[src/rtl/imem_boot_loader.sv]
// Byte-serial boot loader: parses a length-prefixed, XOR-checksummed image,
// writes little-endian words into IMEM and releases the core once the image verifies.
module imem_boot_loader #(
    parameter int          DEPTH_WORDS = 256,
    parameter logic [31:0] BASE_ADDR   = 32'h0000_0000
) (
    input  logic        clk,
    input  logic        rst_n,
    input  logic        rx_valid,
    input  logic [7:0]  rx_data,
    output logic        rx_ready,
    output logic        imem_we,
    output logic [31:0] imem_addr,
    output logic [31:0] imem_wdata,
    output logic        core_rst_n,
    output logic        load_done,
    output logic        load_error
);

    localparam int IDX_W = $clog2(DEPTH_WORDS) + 1;

    typedef enum logic [2:0] {
        ST_LEN0  = 3'd0,
        ST_LEN1  = 3'd1,
        ST_DATA  = 3'd2,
        ST_CHK   = 3'd3,
        ST_DONE  = 3'd4,
        ST_ERROR = 3'd5
    } state_t;

    state_t           state_r;
    logic [7:0]       len_lo_r;
    logic [15:0]      len_r;
    logic [1:0]       byte_cnt_r;
    logic [IDX_W-1:0] word_idx_r;
    logic [23:0]      shift_r;
    logic [7:0]       xor_r;

    logic             ready_s;
    logic             accept_s;
    logic [15:0]      len_s;
    logic             len_over_s;
    logic             last_word_s;

    // Running image checksum: fold one byte into the accumulator.
    function automatic logic [7:0] xor_fold(input logic [7:0] acc, input logic [7:0] b);
        return acc ^ b;
    endfunction

    // Byte address of a word slot; wraps modulo 2^32.
    function automatic logic [31:0] word_addr(input logic [IDX_W-1:0] idx);
        return BASE_ADDR + (32'(idx) << 2);
    endfunction

    // Ready decode: the loader consumes bytes in every parsing state.
    always_comb begin
        ready_s = 1'b0;
        case (state_r)
            ST_LEN0, ST_LEN1, ST_DATA, ST_CHK: ready_s = 1'b1;
            ST_DONE, ST_ERROR:                 ready_s = 1'b0;
            default:                           ready_s = 1'b0;
        endcase
    end

    assign rx_ready    = ready_s;
    assign accept_s    = rx_valid && ready_s;
    assign len_s       = {rx_data, len_lo_r};
    assign len_over_s  = ({1'b0, len_s} > 17'(DEPTH_WORDS));
    assign last_word_s = ((17'(word_idx_r) + 17'd1) == {1'b0, len_r});

    // Parser FSM with registered write port and status outputs.
    always_ff @(posedge clk or negedge rst_n) begin
        if (!rst_n) begin
            state_r    <= ST_LEN0;
            len_lo_r   <= 8'h00;
            len_r      <= 16'h0000;
            byte_cnt_r <= 2'd0;
            word_idx_r <= '0;
            shift_r    <= 24'h00_0000;
            xor_r      <= 8'h00;
            imem_we    <= 1'b0;
            imem_addr  <= BASE_ADDR;
            imem_wdata <= 32'h0000_0000;
            core_rst_n <= 1'b0;
            load_done  <= 1'b0;
            load_error <= 1'b0;
        end else begin
            imem_we <= 1'b0;
            if (accept_s) begin
                case (state_r)
                    ST_LEN0: begin
                        len_lo_r <= rx_data;
                        xor_r    <= xor_fold(xor_r, rx_data);
                        state_r  <= ST_LEN1;
                    end
                    ST_LEN1: begin
                        len_r <= len_s;
                        xor_r <= xor_fold(xor_r, rx_data);
                        if (len_over_s) begin
                            state_r    <= ST_ERROR;
                            load_error <= 1'b1;
                        end else if (len_s == 16'd0) begin
                            state_r <= ST_CHK;
                        end else begin
                            state_r <= ST_DATA;
                        end
                    end
                    ST_DATA: begin
                        xor_r      <= xor_fold(xor_r, rx_data);
                        byte_cnt_r <= byte_cnt_r + 2'd1;
                        case (byte_cnt_r)
                            2'd0: shift_r[7:0]   <= rx_data;
                            2'd1: shift_r[15:8]  <= rx_data;
                            2'd2: shift_r[23:16] <= rx_data;
                            2'd3: begin
                                imem_we    <= 1'b1;
                                imem_wdata <= {rx_data, shift_r};
                                imem_addr  <= word_addr(word_idx_r);
                                word_idx_r <= word_idx_r + IDX_W'(1);
                                if (last_word_s) begin
                                    state_r <= ST_CHK;
                                end
                            end
                            default: shift_r <= shift_r;
                        endcase
                    end
                    ST_CHK: begin
                        if (rx_data == xor_r) begin
                            state_r    <= ST_DONE;
                            load_done  <= 1'b1;
                            core_rst_n <= 1'b1;
                        end else begin
                            state_r    <= ST_ERROR;
                            load_error <= 1'b1;
                        end
                    end
                    default: state_r <= state_r;
                endcase
            end
        end
    end

endmodule

[config.mk]
export PLATFORM = ihp-sg13g2
export DESIGN_NAME = imem_boot_loader
export DESIGN_NICKNAME = d
export VERILOG_FILES = /design/src/rtl/imem_boot_loader.sv
export SDC_FILE = /design/constraint.sdc
export NUM_CORES = 1
export LEC_CHECK = 0
export BUFFER_PORTS_ARGS = -buffer_cell sg13g2_buf_2
export CORE_UTILIZATION = 55
export DETAILED_ROUTE_END_ITERATION = 10
export PLACE_DENSITY_LB_ADDON = 0.1
export SLEW_MARGIN = 5
export SYNTH_ARGS = -nofsm -noshare
export SYNTH_HDL_FRONTEND = slang
export SYNTH_SLANG_ARGS = --single-unit
[constraint.sdc]
create_clock -name clk -period 2.65 [get_ports clk]
set_input_delay 0.53 -clock clk [delete_from_list [all_inputs] [get_ports clk]]
set_output_delay 0.53 -clock clk [all_outputs]
set_load 0.01 [all_outputs]
[ihp-sg13g2_excerpts/config.mk]
# From ihp-sg13g2/config.mk (excerpt)
# A value set with ?= is a default, which the design's own settings replace.
export DONT_USE_CELLS += \
sg13g2_lgcp_1 \
sg13g2_sighold \
sg13g2_slgcp_1 \
sg13g2_dfrbp_2
export MIN_ROUTING_LAYER    ?= Metal2
export MAX_ROUTING_LAYER    ?= Metal5
[ihp-sg13g2_excerpts/tech.lef]
# From ihp-sg13g2/lef/sg13g2_tech.lef (excerpt)
LAYER Metal2
  TYPE ROUTING ;
  DIRECTION VERTICAL ;
  PITCH 0.48 ;
  WIDTH 0.20 ;
END Metal2
LAYER Metal3
  TYPE ROUTING ;
  DIRECTION HORIZONTAL ;
  PITCH 0.42 ;
  WIDTH 0.20 ;
END Metal3
LAYER Metal4
  TYPE ROUTING ;
  DIRECTION VERTICAL ;
  PITCH 0.48 ;
  WIDTH 0.20 ;
END Metal4
LAYER Metal5
  TYPE ROUTING ;
  DIRECTION HORIZONTAL ;
  PITCH 0.42 ;
  WIDTH 0.20 ;
END Metal5
# From ihp-sg13g2/lef/sg13g2_stdcell.lef (excerpt)
SITE CoreSite
  CLASS CORE ;
  SIZE 0.48 BY 3.78 ;
END CoreSite
[ihp-sg13g2_excerpts/setRC.tcl]
# From ihp-sg13g2/setRC.tcl (excerpt)
# Resistance in kohm and capacitance in pF, per um of wire. Final timing uses extracted values instead.
set_layer_rc -layer Metal2 -resistance 2.53519E-03 -capacitance 1.69121E-04
set_layer_rc -layer Metal3 -resistance 1.54329E-03 -capacitance 1.82832E-04
set_layer_rc -layer Metal4 -resistance 6.31424E-04 -capacitance 1.66454E-04
set_layer_rc -layer Metal5 -resistance 6.84051E-04 -capacitance 8.57431E-05
set_wire_rc -signal -resistance 2.07259E-03 -capacitance 1.73072E-04
set_wire_rc -clock -resistance 2.48603E-03 -capacitance 1.44812E-04
[ihp-sg13g2_excerpts/cells.lib]
/* Excerpt of the cell library that the flow read, with its values unchanged. It holds, for a
   selection of cell families, the type with the most total area after synthesis. It also covers
   part of the worst setup path after synthesis. Delay tables are given for some arcs of that path,
   cut to the rows and columns near its slews and loads. Of an arc's conditions, only those that set
   its delay on the path are kept. The other tables are samples, cut to their first index points.
   Everything else is left out. */
/* ihp-sg13g2/lib/sg13g2_stdcell_typ_1p20V_25C.lib */
library (sg13g2_stdcell_typ_1p20V_25C) {
  delay_model : table_lookup;
  capacitive_load_unit (1,pf);
  leakage_power_unit : "1pW";
  time_unit : "1ns";
  voltage_unit : "1V";
  input_threshold_pct_fall : 50;
  input_threshold_pct_rise : 50;
  nom_temperature : 25;
  nom_voltage : 1.2;
  output_threshold_pct_fall : 50;
  output_threshold_pct_rise : 50;
  slew_lower_threshold_pct_fall : 20;
  slew_lower_threshold_pct_rise : 20;
  slew_upper_threshold_pct_fall : 80;
  slew_upper_threshold_pct_rise : 80;
  operating_conditions (sg13g2_stdcell_typ_1p20V_25C) {
    process : 1;
    temperature : 25;
    voltage : 1.2;
  }
  power_lut_template (POWER_7x7ds1) {
    variable_1 : input_transition_time;
    variable_2 : total_output_net_capacitance;
  }
  lu_table_template (TIMING_DELAY_7x7ds1) {
    variable_1 : input_net_transition;
    variable_2 : total_output_net_capacitance;
  }
  power_lut_template (passive_POWER_7x1ds1) {
    variable_1 : input_transition_time;
  }
  cell (sg13g2_and2_1) {
    area : 9.072;
    pin (X) {
      direction : "output";
      function : "(A*B)";
      max_capacitance : 0.3;
      timing () {
        related_pin : "B";
        timing_sense : positive_unate;
        timing_type : combinational;
        cell_rise (TIMING_DELAY_7x7ds1) {
          index_1 ("0.0186, 0.0966");
          index_2 ("0.001, 0.0234");
          values ( \
            "0.0708644, 0.139707", \
            "0.101782, 0.171414" \
          );
        }
      }
    }
    pin (A) {
      direction : "input";
      capacitance : 0.00254256;
      rise_capacitance : 0.00254437;
      fall_capacitance : 0.00254074;
    }
    pin (B) {
      direction : "input";
      capacitance : 0.00253612;
      rise_capacitance : 0.0025895;
      fall_capacitance : 0.00248274;
    }
  }
  cell (sg13g2_buf_1) {
    area : 7.2576;
    cell_leakage_power : 110.317;
    pin (X) {
      direction : "output";
      function : "A";
      max_capacitance : 0.3;
    }
    pin (A) {
      direction : "input";
      capacitance : 0.00226339;
      rise_capacitance : 0.00229273;
      fall_capacitance : 0.00223405;
    }
  }
  cell (sg13g2_buf_2) {
    area : 9.072;
    pin (X) {
      direction : "output";
      function : "A";
      max_capacitance : 0.6;
      timing () {
        related_pin : "A";
        timing_sense : positive_unate;
        timing_type : combinational;
        cell_rise (TIMING_DELAY_7x7ds1) {
          index_1 ("0.0186, 0.0966, 0.174, 0.3294");
          index_2 ("0.001, 0.0468");
          values ( \
            "0.0560683, 0.126202", \
            "0.0935084, 0.164723", \
            "0.117733, 0.190429", \
            "0.152792, 0.229717" \
          );
        }
      }
    }
    pin (A) {
      direction : "input";
      capacitance : 0.00261926;
      rise_capacitance : 0.002663;
      fall_capacitance : 0.00257552;
    }
  }
  cell (sg13g2_dfrbpq_1) {
    area : 48.9888;
    cell_leakage_power : 510.516;
    pin (Q) {
      direction : "output";
      function : "IQ";
      max_capacitance : 0.3;
    }
    pin (CLK) {
      direction : "input";
      capacitance : 0.00276968;
      rise_capacitance : 0.00296935;
      fall_capacitance : 0.00253673;
      internal_power () {
        rise_power (passive_POWER_7x1ds1) {
          index_1 ("0.0186, 0.0966, 0.174");
          values ( \
            "0.0110468, 0.0106605, 0.0106869" \
          );
        }
      }
    }
    pin (D) {
      direction : "input";
      capacitance : 0.00141962;
      rise_capacitance : 0.00140953;
      fall_capacitance : 0.00142972;
    }
    pin (RESET_B) {
      direction : "input";
      capacitance : 0.00508666;
      rise_capacitance : 0.00509659;
      fall_capacitance : 0.00507838;
    }
    ff (IQ,IQN) {
      clear : "RESET_B'";
      clocked_on : "CLK";
      next_state : "D";
    }
  }
  cell (sg13g2_mux2_1) {
    area : 18.144;
    cell_leakage_power : 246.339;
    pin (X) {
      direction : "output";
      function : "(!S*A0)+(S*A1)";
      max_capacitance : 0.3;
      timing () {
        related_pin : "S";
        timing_sense : negative_unate;
        timing_type : combinational;
        when : "(A0 * !A1)";
        cell_fall (TIMING_DELAY_7x7ds1) {
          index_1 ("0.0966, 0.174, 0.3294");
          index_2 ("0.001, 0.0234, 0.039");
          values ( \
            "0.171992, 0.237997, 0.274246", \
            "0.193266, 0.259153, 0.295551", \
            "0.223782, 0.289763, 0.326061" \
          );
        }
      }
      internal_power () {
        related_pin : "S";
        rise_power (POWER_7x7ds1) {
          index_1 ("0.0186, 0.0966, 0.174");
          index_2 ("0.001, 0.0234");
          values ( \
            "0.00907677, 0.00945737", \
            "0.00898543, 0.00934673", \
            "0.00895423, 0.00924473" \
          );
        }
      }
    }
    pin (A0) {
      direction : "input";
      capacitance : 0.00278055;
      rise_capacitance : 0.00282301;
      fall_capacitance : 0.00273808;
    }
    pin (A1) {
      direction : "input";
      capacitance : 0.00288461;
      rise_capacitance : 0.0029269;
      fall_capacitance : 0.00284232;
    }
    pin (S) {
      direction : "input";
      capacitance : 0.00505031;
      rise_capacitance : 0.00509659;
      fall_capacitance : 0.00500403;
    }
  }
  cell (sg13g2_nand2_1) {
    area : 7.2576;
    cell_leakage_power : 81.2456;
    pin (Y) {
      direction : "output";
      function : "!(A*B)";
      max_capacitance : 0.3;
    }
    pin (A) {
      direction : "input";
      capacitance : 0.00288593;
      rise_capacitance : 0.00292764;
      fall_capacitance : 0.00284422;
    }
    pin (B) {
      direction : "input";
      capacitance : 0.00297812;
      rise_capacitance : 0.00309603;
      fall_capacitance : 0.0028602;
    }
  }
  cell (sg13g2_nor2b_1) {
    area : 9.072;
    pin (Y) {
      direction : "output";
      function : "!(A+!B_N)";
      max_capacitance : 0.3;
      timing () {
        related_pin : "B_N";
        timing_sense : positive_unate;
        timing_type : combinational;
        cell_rise (TIMING_DELAY_7x7ds1) {
          index_1 ("0.0186, 0.0966, 0.174");
          index_2 ("0.001, 0.0234");
          values ( \
            "0.0718906, 0.203199", \
            "0.105429, 0.236985", \
            "0.126989, 0.258726" \
          );
        }
      }
    }
    pin (A) {
      direction : "input";
      capacitance : 0.00292348;
      rise_capacitance : 0.00299738;
      fall_capacitance : 0.00284958;
    }
    pin (B_N) {
      direction : "input";
      capacitance : 0.00226593;
      rise_capacitance : 0.00229613;
      fall_capacitance : 0.00223574;
    }
  }
  cell (sg13g2_xnor2_1) {
    area : 14.5152;
    cell_leakage_power : 194.767;
    pin (Y) {
      direction : "output";
      function : "!(A^B)";
      max_capacitance : 0.3;
    }
    pin (A) {
      direction : "input";
      capacitance : 0.00562179;
      rise_capacitance : 0.00565498;
      fall_capacitance : 0.0055886;
    }
    pin (B) {
      direction : "input";
      capacitance : 0.00508831;
      rise_capacitance : 0.00510961;
      fall_capacitance : 0.00506701;
    }
  }
}
---- Use of the excerpt's cells after synthesis ----
cells by type
  library cell                   count  total area (um2)
  dfrbpq_1                       114    5584.7
  mux2_1                         87     1578.5
  xnor2_1                        28     406.4
  buf_1                          36     261.3
  nand2_1                        19     137.9
  buf_2                          5      45.4
  nor2b_1                        5      45.4
  and2_1                         2      18.1
  types not in the excerpt (25)  85     907.1
  total                          381    8984.8

---- Slew, load and delay along the worst setup path after synthesis ----
Ideal clock, no wire load.
launch
  kind .................................... input-to-reg
  arrival at the input port ............... 0.5300 ns
arcs
  library cell  arc       transitions   input slew (ns)  fanout  load (pF)  cell delay (ns)
  nor2b_1       B_N -> Y  rise -> rise  0.0000           2       0.0056     0.0907
  and2_1        B -> X    rise -> rise  0.0690           5       0.0151     0.1344
  and2_1        B -> X    rise -> rise  0.0740           1       0.0027     0.0980
  buf_2         A -> X    rise -> rise  0.0273           9       0.0434     0.1253
  buf_2         A -> X    rise -> rise  0.0976           10      0.0454     0.1630
  mux2_1        S -> X    rise -> fall  0.1020           1       0.0014     0.1747
at the end point
  arrival ................................. 1.3161 ns
  data required time ...................... 2.5276 ns
  path slack .............................. 1.2115 ns

==> flow_metrics.env <==
export IMPL_antenna_found_initial=0
export IMPL_drc=0
export IMPL_utilization_pct=65.9
export IMPL_synth_avg_cell_area_um2=23.6
export IMPL_final_common_cell="dfrbpq_1"
export IMPL_hold_path_depth=2
export IMPL_synth_main_ff_cell="dfrbpq_1"
export IMPL_synth_comb_area_leader="multiplexers"
export IMPL_setup_tns_ns=0
export IMPL_finalPower_mw=3.81
export IMPL_wl_mm=14.8
export IMPL_wl_per_cell_um=28.8
export IMPL_core_rowCount=33
export IMPL_worst_pin_slew_ns=0.624
export IMPL_ys_seq_elements=114
export IMPL_drt_pass1_iterations=4
export IMPL_skew_ns=0.00693
export IMPL_die_y_um=163
export IMPL_clk_path_buf_depth=3
export IMPL_fin_crit_sh_pct=60.9
export IMPL_n_tap_cell=0
export IMPL_synth_warnings=1
export IMPL_fillCellCount=718
export IMPL_diodes=0
export IMPL_ys_types=33
export IMPL_io_pins=80
export IMPL_ant_nets=0
export IMPL_hold_slack_ns=0.283
export IMPL_setup_violations=0
export IMPL_htreeDepth=5
export IMPL_vias=3008
export IMPL_cts_hold_buf=0
export IMPL_stdcell_count=513
export IMPL_synth_area_um2=8980
export IMPL_grt_util_all_layers_pct=7.86
export IMPL_ff2ff_setup_slack_ns=1.04
export IMPL_min_to="imem_addr[8]"
export IMPL_synthMuxAreaShare_pct=17.8
export IMPL_port_buffers=56
export IMPL_dp_cells=450
export IMPL_syn_to_final_growth_pct=16.4
export IMPL_dieArea_um2=26500
export IMPL_worstPathArrival_ns=1.92
export IMPL_drive_gt1_share_pct=22.2
export IMPL_viasPerCell=5.86
export IMPL_ff2ff_path_depth=8
export IMPL_hp_start="imem_addr[8]"
export IMPL_hpwl_mm=10.7
export IMPL_grt_start_max_net_pins=17
export IMPL_min_period_ns=1.61
export IMPL_cts_resized_gates=0
export IMPL_die_x_um=163
export IMPL_worstSkewPairLatency_ns=0.42
export IMPL_core_um2=15900
export IMPL_clock_sinks=114
export IMPL_p_leak_nw=410
export IMPL_numCtsBuffers=49
export IMPL_initial_core_util_pct=56.6
export IMPL_power_density_nw_per_um2=364
export IMPL_cap_violations=0
export IMPL_r2r_end="imem_wdata[9]"
export IMPL_relSlewSlack_pct=75.1
export IMPL_drt_iter0_drc=153
export IMPL_postSynthCellCount=381
export IMPL_cts_setup_buffers=0
export IMPL_drv_fanout=1
export IMPL_gp_congestion=0.538
export IMPL_grt_pass1_wl_mm=23.2
export IMPL_cts_tree="built"
export IMPL_max_freq_mhz=619
export IMPL_status="complete, but fails checks"
export IMPL_ir_worst_vdd_mv=7.62
export IMPL_yosys_area_share_simple_pct=6.99
export IMPL_worstSetupPathType="register to register"
export IMPL_critPathCaptureType="register"
export IMPL_rsz0062_at_grt="false"
export IMPL_root_buffer="buf_4"
export IMPL_final_nets=512
export IMPL_overflow=0
export IMPL_violations="fanout limit"
export IMPL_path_max_fanout=8
export IMPL_cp_required_ns=2.95
export IMPL_synth_compound_area_share_pct=2.48
export IMPL_clk_pin_slew_worst_paths_ns=0.04
export IMPL_hold_viol_final=0
export IMPL_regToRegStartpoint="state_r[2]"
export IMPL_grt_pass1_vias=3356
export IMPL_final_cell_mix="114 x dfrbpq_1, 87 x mux2_1, 59 x buf_2, 33 x buf_4, 33 x buf_1"
export IMPL_drv_slew=0
export IMPL_min_path_type="register to register"
export IMPL_synthXorXnorAreaFrac_pct=5.65
export IMPL_worst_setup_path_start_kind="register"
export IMPL_ys_seq_area_share_pct=62.2
==> through the flow <==
stage,cell area (µm²),setup slack (ns)
floorplan,9140,1.21
CTS,10500,1.03
finish,10500,1.04
global route,10500,0.934
global placement,9530,0.819
detailed placement,9530,0.752
==> how the worst max path moves through the flow <==
stage             startpoint        endpoint  slack [ns]  cells after the start
3_3_place_gp        rx_valid   imem_wdata[8]        0.82                      8
3_5_place_dp        rx_valid   imem_wdata[8]        0.75                      8
6_report          state_r[2]   imem_wdata[9]        1.04                      8
4_1_cts        word_idx_r[1]      state_r[0]        1.03                      6
5_1_grt           state_r[0]  imem_wdata[10]        0.93                      7
2_1_floorplan       rx_valid        len_r[8]        1.21                      6
==> state kept, by name, indices dropped and copies added, names as in the netlist <==
signal,flops
byte_cnt_r,2
imem_addr,9
imem_wdata,32
imem_we,1
len_lo_r,8
len_r,16
load_done,1
load_error,1
shift_r,24
state_r,3
word_idx_r,9
xor_r,8
==> report_power, final <==
part / internal (mW) / switching [mW]
clock: 0.910 / 0.524
combinational: 0.0127 / 0.0479
sequential: 2.31 / 0
total: 3.24 / 0.571
==> synth_stat cells, types with 3 or more instances <==
library cell	instances	area share, %
dfrbpq_1	114	62
mux2_1	87	18
buf_1	36	2.9
xnor2_1	28	4.5
nand2_1	19	1.5
o21ai_1	11	1.1
nor2_1	9	0.73
inv_1	8	0.48
nand4_1	7	0.85
xor2_1	7	1.1
nor4_1	6	0.73
buf_2	5	0.50
nor2b_1	5	0.50
a21o_1	4	0.57
a21oi_1	4	0.40
nand2b_1	4	0.40
nand3_1	4	0.40
buf_8	3	0.79
nor3_1	3	0.30
==> logic make-up (layout without fill, tap and decap cells) <==
family	Yosys count	after routing
simple gates	68	68
other cells	1	23
xor+xnor	35	35
buf+inv	53	163
mux	88	88
compound gates	22	22
flops	114	114
==> worst max-delay path, stage by stage (launching register included) <==
cell      delay [ns]
dfrbpq_1        0.20
inv_1           0.09
nand2_2         0.10
nor2_2          0.11
nand3_1         0.18
inv_1           0.20
buf_2           0.18
buf_1           0.22
mux2_1          0.21
==> routing by layer <==
layer,vias to the layer above,wire length (µm),GRT usage (%)
Metal1,1613,-,-
Metal2,1374,7810,18.9
Metal3,21,6830,13.1
Metal4,0,110,0
Metal5,-,0,0
==> area by class of cell <==
type	count	area (µm²)	area share [%]
Multi-Input combinational cell	213	2960	28.3
Clock inverter	14	76.2	0.729
Inverter	8	43.5	0.416
Tie cell	23	167	1.60
Clock buffer	49	856	8.19
Sequential cell	114	5580	53.4
Timing Repair Buffer	92	775	7.41
Note: power is estimated with default switching activity, not from simulation.
